**config.mk**
```make
export PLATFORM = ihp-sg13g2
export DESIGN_NAME = ccff_loader
export DESIGN_NICKNAME = d
export VERILOG_FILES = /design/src/rtl/ccff_loader.sv
export SDC_FILE = /design/constraint.sdc
export NUM_CORES = 1
export LEC_CHECK = 0
export BUFFER_PORTS_ARGS = -buffer_cell sg13g2_buf_2
export CAP_MARGIN = 10
export CORE_AREA = 20 20 93 96
export CTS_CLUSTER_DIAMETER = 30
export CTS_CLUSTER_SIZE = 8
export DETAILED_ROUTE_END_ITERATION = 16
export DIE_AREA = 0 0 113 116
export HOLD_SLACK_MARGIN = 0.15
export PLACE_DENSITY = 0.68
export SLEW_MARGIN = 5
export SYNTH_ARGS = -nofsm -noshare
export SYNTH_HDL_FRONTEND = slang
export SYNTH_SLANG_ARGS = --single-unit
export TNS_END_PERCENT = 5
```
**constraint.sdc**
```tcl
create_clock -name prog_clk -period 1.8 [get_ports prog_clk]
set_clock_uncertainty 0.2 [all_clocks]
set_input_delay 0.18 -clock prog_clk [delete_from_list [all_inputs] [get_ports prog_clk]]
set_output_delay 0.18 -clock prog_clk [all_outputs]
set_load 0.05 [all_outputs]
```
**src/rtl/ccff_loader.sv**
```systemverilog
// ccff_loader
//   Serial configuration loader for a routing/connection block config chain.
//   Takes the bitstream as DATA_W-bit words over valid/ready, shifts each word
//   LSB-first onto ccff_head while ccff_shift_en gates prog_clk to the chain.
//   With verify latched at start, each bit leaving ccff_tail is compared with
//   the bit entering ccff_head (host resends the same stream) and a sticky
//   error is raised on any difference.
// Ports
//   prog_clk, prog_rst_n       : clock, async active-low reset
//   start, verify, abort       : control (start pulse, verify with start, abort level)
//   cfg_data/cfg_valid/ready   : bitstream word handshake
//   ccff_head, ccff_shift_en   : registered drive into the chain
//   ccff_tail                  : serial data back out of the chain
//   busy, done, error          : status
module ccff_loader #(
  parameter int CHAIN_LEN = 22,
  parameter int DATA_W    = 8,
  parameter int CNT_W     = $clog2(CHAIN_LEN+1)
) (
  input  logic              prog_clk,
  input  logic              prog_rst_n,
  input  logic              start,
  input  logic              verify,
  input  logic              abort,
  input  logic [DATA_W-1:0] cfg_data,
  input  logic              cfg_valid,
  output logic              cfg_ready,
  output logic              ccff_head,
  output logic              ccff_shift_en,
  input  logic              ccff_tail,
  output logic              busy,
  output logic              done,
  output logic              error
);
  localparam int RW = $clog2(DATA_W+1);

  typedef enum logic [1:0] {S_IDLE, S_FETCH, S_SHIFT, S_DONE} state_e;

  state_e            state_q, state_d;
  logic [CNT_W-1:0]  cnt_q, cnt_d;      // bits shifted into the chain this pass
  logic [RW-1:0]     rem_q, rem_d;      // bits of the current word still to present
  logic [DATA_W-1:0] shreg_q, shreg_d;  // bits not yet moved onto ccff_head
  logic              head_q, head_d;
  logic              shen_q, shen_d;
  logic              err_q, err_d;
  logic              vfy_q, vfy_d;
  int                left;
  int                nbits;

  always_ff @(posedge prog_clk or negedge prog_rst_n) begin
    if (!prog_rst_n) begin
      state_q <= S_IDLE;
      cnt_q   <= '0;
      rem_q   <= '0;
      shreg_q <= '0;
      head_q  <= 1'b0;
      shen_q  <= 1'b0;
      err_q   <= 1'b0;
      vfy_q   <= 1'b0;
    end else begin
      state_q <= state_d;
      cnt_q   <= cnt_d;
      rem_q   <= rem_d;
      shreg_q <= shreg_d;
      head_q  <= head_d;
      shen_q  <= shen_d;
      err_q   <= err_d;
      vfy_q   <= vfy_d;
    end
  end

  always_comb begin
    // Bits this word contributes: a full word, or what is left of the chain.
    left    = CHAIN_LEN - int'(cnt_q);
    nbits   = (left < DATA_W) ? left : DATA_W;
    state_d = state_q;
    cnt_d   = cnt_q;
    rem_d   = rem_q;
    shreg_d = shreg_q;
    head_d  = head_q;
    shen_d  = shen_q;
    err_d   = err_q;
    vfy_d   = vfy_q;
    cfg_ready = 1'b0;
    if (abort) begin
      state_d = S_IDLE;
      shen_d  = 1'b0;
      head_d  = 1'b0;
    end else begin
      case (state_q)
        S_IDLE, S_DONE: begin
          if (start) begin
            state_d = S_FETCH;
            cnt_d   = '0;
            err_d   = 1'b0;
            vfy_d   = verify;
          end
        end
        S_FETCH: begin
          cfg_ready = 1'b1;
          if (cfg_valid) begin
            // Bit 0 goes straight to the head register so shifting starts
            // the cycle right after acceptance.
            head_d  = cfg_data[0];
            shreg_d = cfg_data >> 1;
            shen_d  = 1'b1;
            rem_d   = RW'(nbits - 1);
            state_d = S_SHIFT;
          end
        end
        S_SHIFT: begin
          cnt_d = cnt_q + 1'b1;
          if (vfy_q && (ccff_tail != head_q)) err_d = 1'b1;
          if (rem_q != '0) begin
            head_d  = shreg_q[0];
            shreg_d = shreg_q >> 1;
            rem_d   = rem_q - 1'b1;
          end else begin
            // Last bit of this word: any unused upper bits are dropped here.
            shen_d  = 1'b0;
            head_d  = 1'b0;
            state_d = (int'(cnt_q) + 1 < CHAIN_LEN) ? S_FETCH : S_DONE;
          end
        end
        default: state_d = S_IDLE;
      endcase
    end
  end

  assign ccff_head     = head_q;
  assign ccff_shift_en = shen_q;
  assign busy          = (state_q == S_FETCH) || (state_q == S_SHIFT);
  assign done          = (state_q == S_DONE);
  assign error         = err_q;

endmodule

```
; Yosys cells after proc, flatten, opt, wreduce, memory -nomap -nowiden
; Cells that the tools add are included.
[op_classes]
add_sub_neg = 5
order_cmp = 2
n_eq_ne = 11
muxes = 28
bitwise = 1
reduce_logical = 15
[op_table]
columns = op, count
row1 = $mux W8, 2
row2 = $pmux W8 S2, 1
row3 = $lt A6 B5 Y1 const B, 2
row4 = $mux W4, 3
row5 = $reduce_and A3 Y1, 4
row6 = $mux W1, 10
row7 = $mux W2, 5
row8 = $pmux W5 S2, 1
row9 = $ne A3 B3 Y1 const B, 3
row10 = $ne A2 B2 Y1 const B, 4
row11 = $pmux W4 S2, 1
row12 = $reduce_and A4 Y1, 2
row13 = $add A5 B1 Y6 const B, 1
row14 = $pmux W1 S2, 3
row15 = $pmux W2 S3, 1
row16 = $sub A5 B5 Y6 const A, 1
row17 = $add A5 B1 Y5 const B, 1
row18 = $mux W5, 1
row19 = $eq A2 B2 Y1 const B, 2
row20 = $reduce_bool A2 Y1, 2
row21 = $reduce_bool A4 Y1, 1
row22 = $sub A4 B1 Y4 const B, 1
row23 = $sub A4 B2 Y4 const B, 1
row24 = $reduce_bool A3 Y1, 1
row25 = other kinds (8), 8
[word_totals]
regBits = 23
inputBits = 15
out_inout_bits = 6
word_cells = 70

; Longest topological paths before layout
; Gate-level depths: netlist (run 1).
[logic_depth]
depth_word = 6
mapped_depth = 7
ltp_nobuf = 4

; Worst setup path before layout (run 1)
; Ideal clock, no wire load.
[synth_path]
kind = register to register
start = reg state_q[1]
end = reg vfy_q
setup_ps = 122
arrival_ps = 941
setup_slack_ps = 537
path_stages_with_launch = 7
n_path_buf = 2
synth_period_minus_slack_ps = 1263
path_cell_list = dfrbpq_1 -> buf_8 -> nand2b_1 -> buf_2 -> nand2_1 -> nor2_1 -> mux2_1
[synth_via]
elab_chain_cells = 3
elab_cells_between_ends = 4
cone_classes = eq/ne: 1 / reduce/logical: 3
[synth_lines]
columns = element, line_no
row1 = "start, declared", 39  ; state_e state_q, state_d;
row2 = "start signal, assigned", 61  ; state_q <= state_d;
row3 = $eq A2 B2 Y1 / $logic_not A2 Y1 (equally long branches), 90  ; case (state_q)
row4 = $reduce_or A2 Y1 (*), 90
row5 = $reduce_and A3 Y1 (no line) (*), --
row6 = "end signal, assigned", 68  ; vfy_q <= vfy_d;
row7 = "end, declared", 46  ; logic vfy_q, vfy_d;
; Mark *: on every way between the ends. The rest lies on a longest branch, timed or not.
; A chain may end at the register's enable or synchronous reset.

; Worst setup path in the final report (run 1)
[layout_path]
start = in cfg_valid
end = reg shreg_q[0]
[layout_via]
elab_chain_cells = 2
[layout_lines]
columns = element, line_no
row1 = "start, declared", 26  ; input logic cfg_valid,
row2 = $ne A2 B2 Y1 (no line), --
row3 = $reduce_and A4 Y1 (no line), --
row4 = "end signal, assigned", 64  ; shreg_q <= shreg_d;
row5 = "end, declared", 42  ; logic [DATA_W-1:0] shreg_q, shreg_d;
; No other way between the ends.

==> flow_metrics.tcl, run 1 <==
set metrics [dict create \
    cts_tree "done" \
    netlist_instances 153 \
    yosysWarningCount 1 \
    cts_max_path_buffers 2 \
    viasPerCell 5.91 \
    maxSlewHeadroom 0.889 \
    crit_path_cell_trace "dlygate4sd3_1, buf_2, nand3b_1, a21oi_2, buf_1, a22oi_1, dlygate4sd3_1" \
    status "complete, no violations" \
    rsz0062_at_grt "no" \
    path_clk_slew_ns 0.04 \
    fp.dieW_um 113 \
    syn_nets 168 \
    wl_per_cell_um 21.4 \
    track_usage 0.0515 \
    cts_sinks 22 \
    post-dp-hpwl_um 3240 \
    dieArea_um2 13100 \
    hold_path_class "reg2reg" \
    slowest_delay_ns 0.40 \
    p_per_area_nw_per_um2 499 \
    htree_levels 2 \
    area_growth_pct 32.2 \
    p_leak_nw 155 \
    grt_antenna_before_repair 0 \
    core_um2 5210 \
    synth_flop_cell "dfrbpq_1" \
    num_vias 1259 \
    overflow 0 \
    holdWs_ns 0.157 \
    cp-start-kind "primary input" \
    cts_root_buffer "buf_4" \
    synth_cell_types 29 \
    firstDrtPassIters 4 \
    grt_pass1_wl_um 7550 \
    setup_tns_ns 0 \
    worstMarginPinSlew_ns 0.277 \
    drive_above_1_share 0.146 \
    drt_iter0_drc 59 \
    drc 0 \
    hold_viol 0 \
    cpMaxStageDelayCell "dlygate4sd3_1" \
    finalMaxSlewViolations 0 \
    cap_viol_max_count 0 \
    path_buf_inv 4 \
    crit_family "buffers and inverters" \
    min_from "error$_DFFE_PN0P_" \
    syn_area_um2 2330 \
    ant_nets 0 \
    yosysSeqAreaShare 0.462 \
    fp.dieH_um 116 \
    max_freq_mhz 600 \
    pin_count 21 \
    finalCritPeriodShare 0.926 \
    grt_max_degree 9 \
    synth_largest_area_cell "dfrbpq_1" \
    finalSetupViolCount 0 \
    cp_max_fo 8 \
    diodes 0 \
    synth_area_leaders "dfrbpq_1, o21ai_1, nor2_1" \
    insertion_delay_ns 0.19 \
    syn_area_per_cell_um2 15.2 \
    start_util 0.448 \
    cts-buffers-inserted 5 \
    worst-endpoint-required_ns 1.67 \
    finalCriticalPeriod_ns 1.67 \
    drv_fanout 0 \
    synth-seq-cells 22 \
    startpoint "cfg_valid" \
    std_cell_rows 19 \
    numPortBuffers 20 \
    crit_top_cell "dlygate4sd3_1" \
    grt_pass1_vias 1272 \
    r2r_start "state_q[1]$_DFFE_PN0P_" \
    gp_congestion 0.463 \
    synth.top_cell.area_share 0.462 \
    path_class "in2reg" \
    ir_drop_uv 4130 \
    final_net_count 228 \
    wl_um 4560 \
    arrival_ns 1.54 \
    end_kind "register" \
    tapCellCount 0 \
]
[final cells by class]
type                            instances  area (um^2)
Inverter                               12         65.3
Clock buffer                            5         72.6
Sequential cell                        22         1080
Timing Repair Buffer                   62          751
Clock inverter                          2         10.9
Multi-Input combinational cell        110         1100
Fill cell                             268         2120
[synth_stat cells, drive strengths merged, types with 4 or more instances]
cell,count
nand2,7
inv,12
nor3,5
o21ai,18
a22oi,7
buf,9
nand3b,4
a21o,8
a21oi,11
nand3,9
nor2,15
dfrbpq,22
nand2b,6
[power breakdown]
group	internal [mW]	switching (mW)
Sequential	0.844	0.0665
Combinational	0.239	0.178
Clock	0.106	0.105
Total	1.19	0.349
[cells by family (layout without fill, tap and decap cells)]
group                     Yosys count  after routing  synth area share
and+or+nand+nor                    61             61             0.242
AOI/OAI and AO/OA                  45             45             0.198
xor gates and xnor gates            3              3            0.0187
buffers and inverters              21             81            0.0716
muxes                               1              1           0.00778
DFF                                22             22             0.462
[worst paths after layout]
path                       cells past startpoint                     end  slack [ns]
min reg2reg                                    2       error$_DFFE_PN0P_        0.16
min                                            2       error$_DFFE_PN0P_        0.16
min in group asynchronous                      2    cnt_q[2]$_DFFE_PN0P_        0.40
max reg2reg                                    7  shreg_q[0]$_DFFE_PN0P_        0.13
max in group asynchronous                      3  shreg_q[5]$_DFFE_PN0P_        0.69
max                                            7  shreg_q[0]$_DFFE_PN0P_        0.13
[metrics by stage]
step                worst slack (ns)  cells  total power [mW]  cell area, um^2  utilization
global placement               0.470    176              1.18             2500        0.480
global route                  0.0310    213              1.61             3080        0.592
finish                         0.133    213              1.54             3080        0.592
CTS                           0.0243    212              1.53             3060        0.587
detailed placement             0.403    176              1.18             2500        0.480
floorplan                      0.537    153              1.10             2330            -
[registers in the layout (all words and copies together), names as in the netlist]
register	cells
shreg_q	7
vfy_q	1
state_q	2
ccff_shift_en	1
error	1
rem_q	4
ccff_head	1
cnt_q	5
[routing by layer]
metal | routed length [um] | GRT usage
Metal4 | 157 | 0
Metal3 | 1840 | 0.0727
Metal2 | 2560 | 0.141
Metal5 | 0 | 0
[placed cells by master (no fill, tap or decap), drive strengths merged, types with 4 or more instances in the layout]
| cell type | instances |
|---|---|
| a21oi | 11 |
| buf | 38 |
| nand3 | 9 |
| nand3b | 4 |
| nand2b | 6 |
| dlygate4sd3 | 29 |
| nor3 | 5 |
| nand2 | 7 |
| nor2 | 15 |
| a21o | 8 |
| dfrbpq | 22 |
| o21ai | 18 |
| a22oi | 7 |
| inv | 14 |
[worst reg2reg max path, stage by stage, from the launching register on]
cell	delay (ns)
dfrbpq_1	0.20
buf_1	0.15
nor2b_2	0.18
buf_1	0.17
nor2_1	0.07
a21o_1	0.12
a22oi_1	0.08
dlygate4sd3_1	0.38
[repair_timing]
item	4_1_cts	5_1_grt
setup endpoints to repair	0	6
resized for setup	0	3
setup buffers	0	1
hold endpoints to repair	23	0
hold buffers	29	0
Power figures use the tool's default switching activity.
==> inputs of run 2 (changes only) <==
- CELL_PAD_IN_SITES_DETAIL_PLACEMENT: unset -> 1
- CELL_PAD_IN_SITES_GLOBAL_PLACEMENT: unset -> 1
- PLACE_DENSITY: 0.68 -> 0.83
- RECOVER_POWER: unset -> 50
==> flow_metrics.tcl, run 2 (synthesized netlist as in run 1, its figures left out) <==
set metrics [dict create \
    finalCriticalPeriod_ns 1.72 \
    fin_cells 211 \
    dp_cells 177 \
    cts_max_path_buffers 2 \
    path_class "in2reg" \
    hold_path_class "reg2reg" \
    firstDrtPassIters 4 \
    track_usage 0.0609 \
    overflow 0 \
    placed_area_um2 2510 \
    grt_pass1_wl_um 8880 \
    fin_area_um2 3030 \
    maxSlewHeadroom 0.881 \
    grt_max_degree 9 \
    seqCellArea_um2 1080 \
    cts_root_buffer "buf_4" \
    cp_max_fo 5 \
    cts_tree "done" \
    grt_pass1_vias 1347 \
    status "complete, no violations" \
    regMostFlops "shreg_q" \
    drt_iter0_drc 65 \
    p_total_mw 1.53 \
    cts-buffers-inserted 5 \
    fp.dieH_um 116 \
    wl_per_cell_um 26.2 \
    worstMarginPinSlew_ns 0.299 \
    tapCellCount 0 \
    cap_viol_max_count 0 \
    drc 0 \
    largest_register_ffs 7 \
    layout_common_cells "dlygate4sd3_1, dfrbpq_1, buf_2" \
    area_growth_pct 29.9 \
    gp_congestion 0.464 \
    rsz0062_at_grt "yes" \
    path_clk_slew_ns 0.04 \
    drv_fanout 0 \
    drive_above_1_share 0.137 \
    arrival_ns 1.59 \
    std_cell_rows 19 \
    p_per_area_nw_per_um2 504 \
    fp.dieW_um 113 \
    nFillCells 369 \
    core_um2 5210 \
    cpMaxStageDelayCell "dlygate4sd3_1" \
    pin_count 21 \
    cp-start-kind "primary input" \
    multiInputGateArea_um2 1100 \
    finalMaxSlewViolations 0 \
    final_common_cell "dlygate4sd3_1" \
    finalCritPeriodShare 0.953 \
    max_freq_mhz 583 \
    htree_levels 2 \
    hold_viol 0 \
    finalSetupViolCount 0 \
    post-dp-hpwl_um 3790 \
    grt_antenna_before_repair 0 \
    start_util 0.448 \
    diodes 0 \
    reg_top3 "shreg_q (7), cnt_q (5), rem_q (4)" \
    insertion_delay_ns 0.20 \
    numPortBuffers 20 \
    num_vias 1299 \
    p_leak_nw 130 \
    final_net_count 226 \
    crit_path_cell_trace "dlygate4sd3_1, buf_2, nand3b_1, a21oi_2, o21ai_1, buf_2, a21o_1, dlygate4sd3_1" \
    ir_drop_uv 4870 \
    final_core_util 0.582 \
    wl_um 5520 \
    cts_sinks 22 \
    path_buf_inv 4 \
    ant_nets 0 \
    worst-endpoint-required_ns 1.68 \
    crit_family "buffers and inverters" \
    viasPerCell 6.16 \
    end_kind "register" \
    slowest_delay_ns 0.37 \
    dieArea_um2 13100 \
]
==> run 2: area by class of cell <==
type | instances | share of cell area
inverter | 12 | 0.0216
clock buffer | 5 | 0.0240
clock inverter | 2 | 0.00359
sequential | 22 | 0.356
timing repair buffer | 60 | 0.230
multi-input combinational | 110 | 0.365
==> run 2: worst paths after layout <==
path	slack (ns)	start	to	cells past startpoint
max in group asynchronous	0.61	prog_rst_n	shreg_q[5]$_DFFE_PN0P_	3
worst min register to register	0.16	shreg_q[0]$_DFFE_PN0P_	ccff_head$_DFFE_PN0P_	2
worst max register to register	0.09	state_q[1]$_DFFE_PN0P_	shreg_q[6]$_DFFE_PN0P_	6
worst min-delay path	0.16	shreg_q[0]$_DFFE_PN0P_	ccff_head$_DFFE_PN0P_	2
worst max-delay path	0.08	cfg_valid	shreg_q[6]$_DFFE_PN0P_	8
min in group asynchronous	0.48	prog_rst_n	rem_q[2]$_DFFE_PN0P_	2
==> run 2: report_power, final <==
group / internal, mW / switching, mW
Combinational: 0.212 / 0.182
Sequential: 0.844 / 0.0739
Clock: 0.106 / 0.109
==> run 2: layer usage <==
metal   wire [um]  vias to the layer above  global-route usage
Metal1          -                      667                   -
Metal2       3200                      591               0.168
Metal3       2020                       41              0.0808
Metal4        303                        0             0.00463
Metal5          0                        -                   0
==> run 2: worst min-delay path, stage by stage, from the launching register on <==
cell and delay (ns):
dfrbpq_1 0.18, a21oi_1 0.09, nor4_1 0.05
==> run 2: timing repair <==
| action | in CTS | in global routing |
|---|---|---|
| hold buffers | 25 | 0 |
| setup endpoints to repair | 0 | 8 |
| gates resized for setup | 0 | 5 |
| setup buffers | 0 | 2 |
| endpoints found under the hold margin | 22 | 0 |
==> run 2: through the flow <==
| stage | hold WS, ns | setup slack, ns | TNS (ns) |
|---|---|---|---|
| global route | 0.174 | -0.0189 | -0.0227 |
| floorplan | 0.0667 | 0.537 | 0 |
| global placement | 0.0918 | 0.476 | 0 |
| CTS | 0.154 | 0.0780 | 0 |
| detailed placement | 0.0927 | 0.457 | 0 |
| finish | 0.158 | 0.0840 | 0 |
==> inputs of run 3 (changes only) <==
- ABC_AREA: unset -> 1
- PLACE_DENSITY: 0.83 -> 0.84
==> flow_metrics.tcl, run 3 <==
set metrics [dict create \
    dieArea_um2 13100 \
    wl_metal4_um 166 \
    max_freq_mhz 564 \
    maxSlewHeadroom 0.891 \
    placed_area_um2 2480 \
    area_growth_pct 35.1 \
    syn_nets 188 \
    viasPerCell 5.50 \
    start_util 0.440 \
    drv_fanout 0 \
    nFillCells 379 \
    wl_um 5210 \
    insertion_delay_ns 0.19 \
    synth.top_cell.area_share 0.471 \
    regMostFlops "shreg_q" \
    core_um2 5210 \
    p_leak_nw 126 \
    r2r_end "rem_q[3]$_DFFE_PN0P_" \
    final_net_count 252 \
    wl_per_cell_um 22.0 \
    path_class "in2reg" \
    ant_nets 0 \
    track_usage 0.0566 \
    synth_cell_types 22 \
    numPortBuffers 20 \
    wl_metal2_um 3120 \
    grt_pass1_vias 1332 \
    switching_power_mw 0.438 \
    p_comb_frac 0.330 \
    ff2ff_setup_slack_ns 0.06 \
    netlist_instances 173 \
    crit_top_cell "dlygate4sd3_1" \
    hold-path-cell-count 2 \
    drive_above_1_share 0.131 \
    slowest_delay_ns 0.38 \
    cp-start-kind "primary input" \
    p_seq_frac 0.549 \
    cpMaxStageDelayCell "dlygate4sd3_1" \
    cts_root_buffer "buf_4" \
    worstMarginPinSlew_ns 0.272 \
    synth-seq-cells 22 \
    crit_path_cell_trace "dlygate4sd3_1, buf_2, nor2_1, nand3b_1, nand2_1, dlygate4sd3_1, nand2_1, dlygate4sd3_1" \
    hold_viol 0 \
    layout_common_cells "nand2_1, dlygate4sd3_1, inv_1" \
    yosysWarningCount 1 \
    yosysSeqAreaShare 0.471 \
    finalSetupViolCount 0 \
    drc 0 \
    synth_largest_area_cell "dfrbpq_1" \
    synth_area_leaders "dfrbpq_1, nand2_1, o21ai_1" \
    syn_area_um2 2290 \
    end_kind "register" \
    min_to "state_q[0]$_DFFE_PN0P_" \
    intPower_mw 1.29 \
    fin_area_um2 3090 \
    pin_count 21 \
    p_sw_frac 0.254 \
    num_vias 1304 \
    ir_drop_uv 4960 \
    grt_max_degree 9 \
    worst-endpoint-required_ns 1.67 \
    post-dp-hpwl_um 3620 \
    reg_top3 "shreg_q (7), cnt_q (5), rem_q (4)" \
    htree_levels 2 \
    r2r_start "state_q[1]$_DFFE_PN0P_" \
    p_per_area_nw_per_um2 557 \
    fp.dieH_um 116 \
    hold_path_class "reg2reg" \
    fp.dieW_um 113 \
    synth_flop_cell "dfrbpq_1" \
    largest_register_ffs 7 \
    cp_max_fo 3 \
    wl_metal3_um 1930 \
    drt_iter0_drc 76 \
    netlist_top_cells_count "nand2_1, inv_1, o21ai_1" \
    cts_tree "done" \
    arrival_ns 1.65 \
    cts-buffers-inserted 5 \
    synth_most_common_cell "nand2_1" \
    grt_antenna_before_repair 0 \
    grt_pass1_wl_um 8230 \
    firstDrtPassIters 4 \
    finalMaxSlewViolations 0 \
    syn_area_per_cell_um2 13.2 \
    status "complete, no violations" \
    gp_congestion 0.494 \
    finalCritPeriodShare 0.986 \
    path_clk_slew_ns 0.04 \
    overflow 0 \
    cts_max_path_buffers 2 \
    tapCellCount 0 \
    cts_sinks 22 \
    r2r_cells 7 \
    final_common_cell "nand2_1" \
    std_cell_rows 19 \
    rsz0062_at_grt "yes" \
    cap_viol_max_count 0 \
    p_total_mw 1.72 \
    min_from "state_q[0]$_DFFE_PN0P_" \
    finalCriticalPeriod_ns 1.77 \
    diodes 0 \
    p_clk_frac 0.121 \
]
[run 3: changes by cell type after synthesis, sizes merged, moves of 4 or more]
cell,delta
a22oi,-7
a21oi,-4
inv,+17
nand2b,-4
a21o,-8
buf,-6
o21ai,+7
nand2,+40
[run 3: cells by family (layout without fill, tap and decap cells)]
kind of cell / Yosys count / count (layout) / synth area share
AOI/OAI and AO/OA: 32 / 32 / 0.127
muxes: 1 / 1 / 0.00792
xor gates and xnor gates: 2 / 2 / 0.0127
and+or+nand+nor: 84 / 84 / 0.294
buffers and inverters: 32 / 96 / 0.0880
DFF: 22 / 22 / 0.471
[run 3: metal layers]
| metal | vias up | GRT usage | part of all wire |
|---|---|---|---|
| Metal5 | - | 0 | 0 |
| Metal4 | 0 | 0 | 0.032 |
| Metal2 | 580 | 0.164 | 0.60 |
| Metal1 | 697 | - | - |
| Metal3 | 27 | 0.0730 | 0.37 |
[run 3: timing repair]
action                                 in CTS  in global routing
resized for setup                           0                  5
endpoints found under the hold margin      22                  0
hold buffers                               31                  0
setup endpoints to repair                   0                  9
setup buffers                               0                  2
[run 3: how the worst max path moves through the flow]
| stage | start | endpoint | slack, ns |
|---|---|---|---|
| floorplan | state_q[1]$_DFFE_PN0P_ | state_q[1]$_DFFE_PN0P_ | 0.42 |
| global placement | state_q[0]$_DFFE_PN0P_ | shreg_q[0]$_DFFE_PN0P_ | 0.51 |
| detailed placement | state_q[0]$_DFFE_PN0P_ | shreg_q[2]$_DFFE_PN0P_ | 0.42 |
| CTS | cfg_valid | shreg_q[2]$_DFFE_PN0P_ | 0.03 |
| global route | cfg_valid | rem_q[3]$_DFFE_PN0P_ | -0.07 |
| finish | cfg_valid | rem_q[3]$_DFFE_PN0P_ | 0.03 |
[run 3: power groups by stage]
stage	Combinational (mW)	Sequential [mW]	Clock, mW
floorplan	0.235	0.969	0
global placement	0.348	0.949	0
detailed placement	0.363	0.955	0
CTS	0.554	0.944	0.217
global route	0.625	0.958	0.234
finish	0.569	0.947	0.208
[run 3: area by class of cell]
cell class / count / area, um^2 / share of cell area
Multi-Input combinational cell: 119 / 1010 / 0.328
Clock inverter: 2 / 10.9 / 0.00352
Inverter: 29 / 161 / 0.0522
Clock buffer: 5 / 72.6 / 0.0235
Timing Repair Buffer: 60 / 755 / 0.244
Sequential cell: 22 / 1080 / 0.349
[run 3: critical path, delay by kind of cell]
family,cells,cell delay [ns]
buf+inv,4,1.17
simple gates,4,0.30
[run 3: per-stage QoR]
stage                     cells  setup slack [ns]  hold WS (ns)   util  setup TNS [ns]
final                       237            0.0258         0.136  0.594               0
after global routing        237           -0.0722         0.158  0.594          -0.238
after CTS                   235            0.0272         0.154  0.590               0
after detailed placement    197             0.419        0.0895  0.477               0
after global placement      197             0.511        0.0863  0.477               0
after floorplan             173             0.422        0.0767      -               0
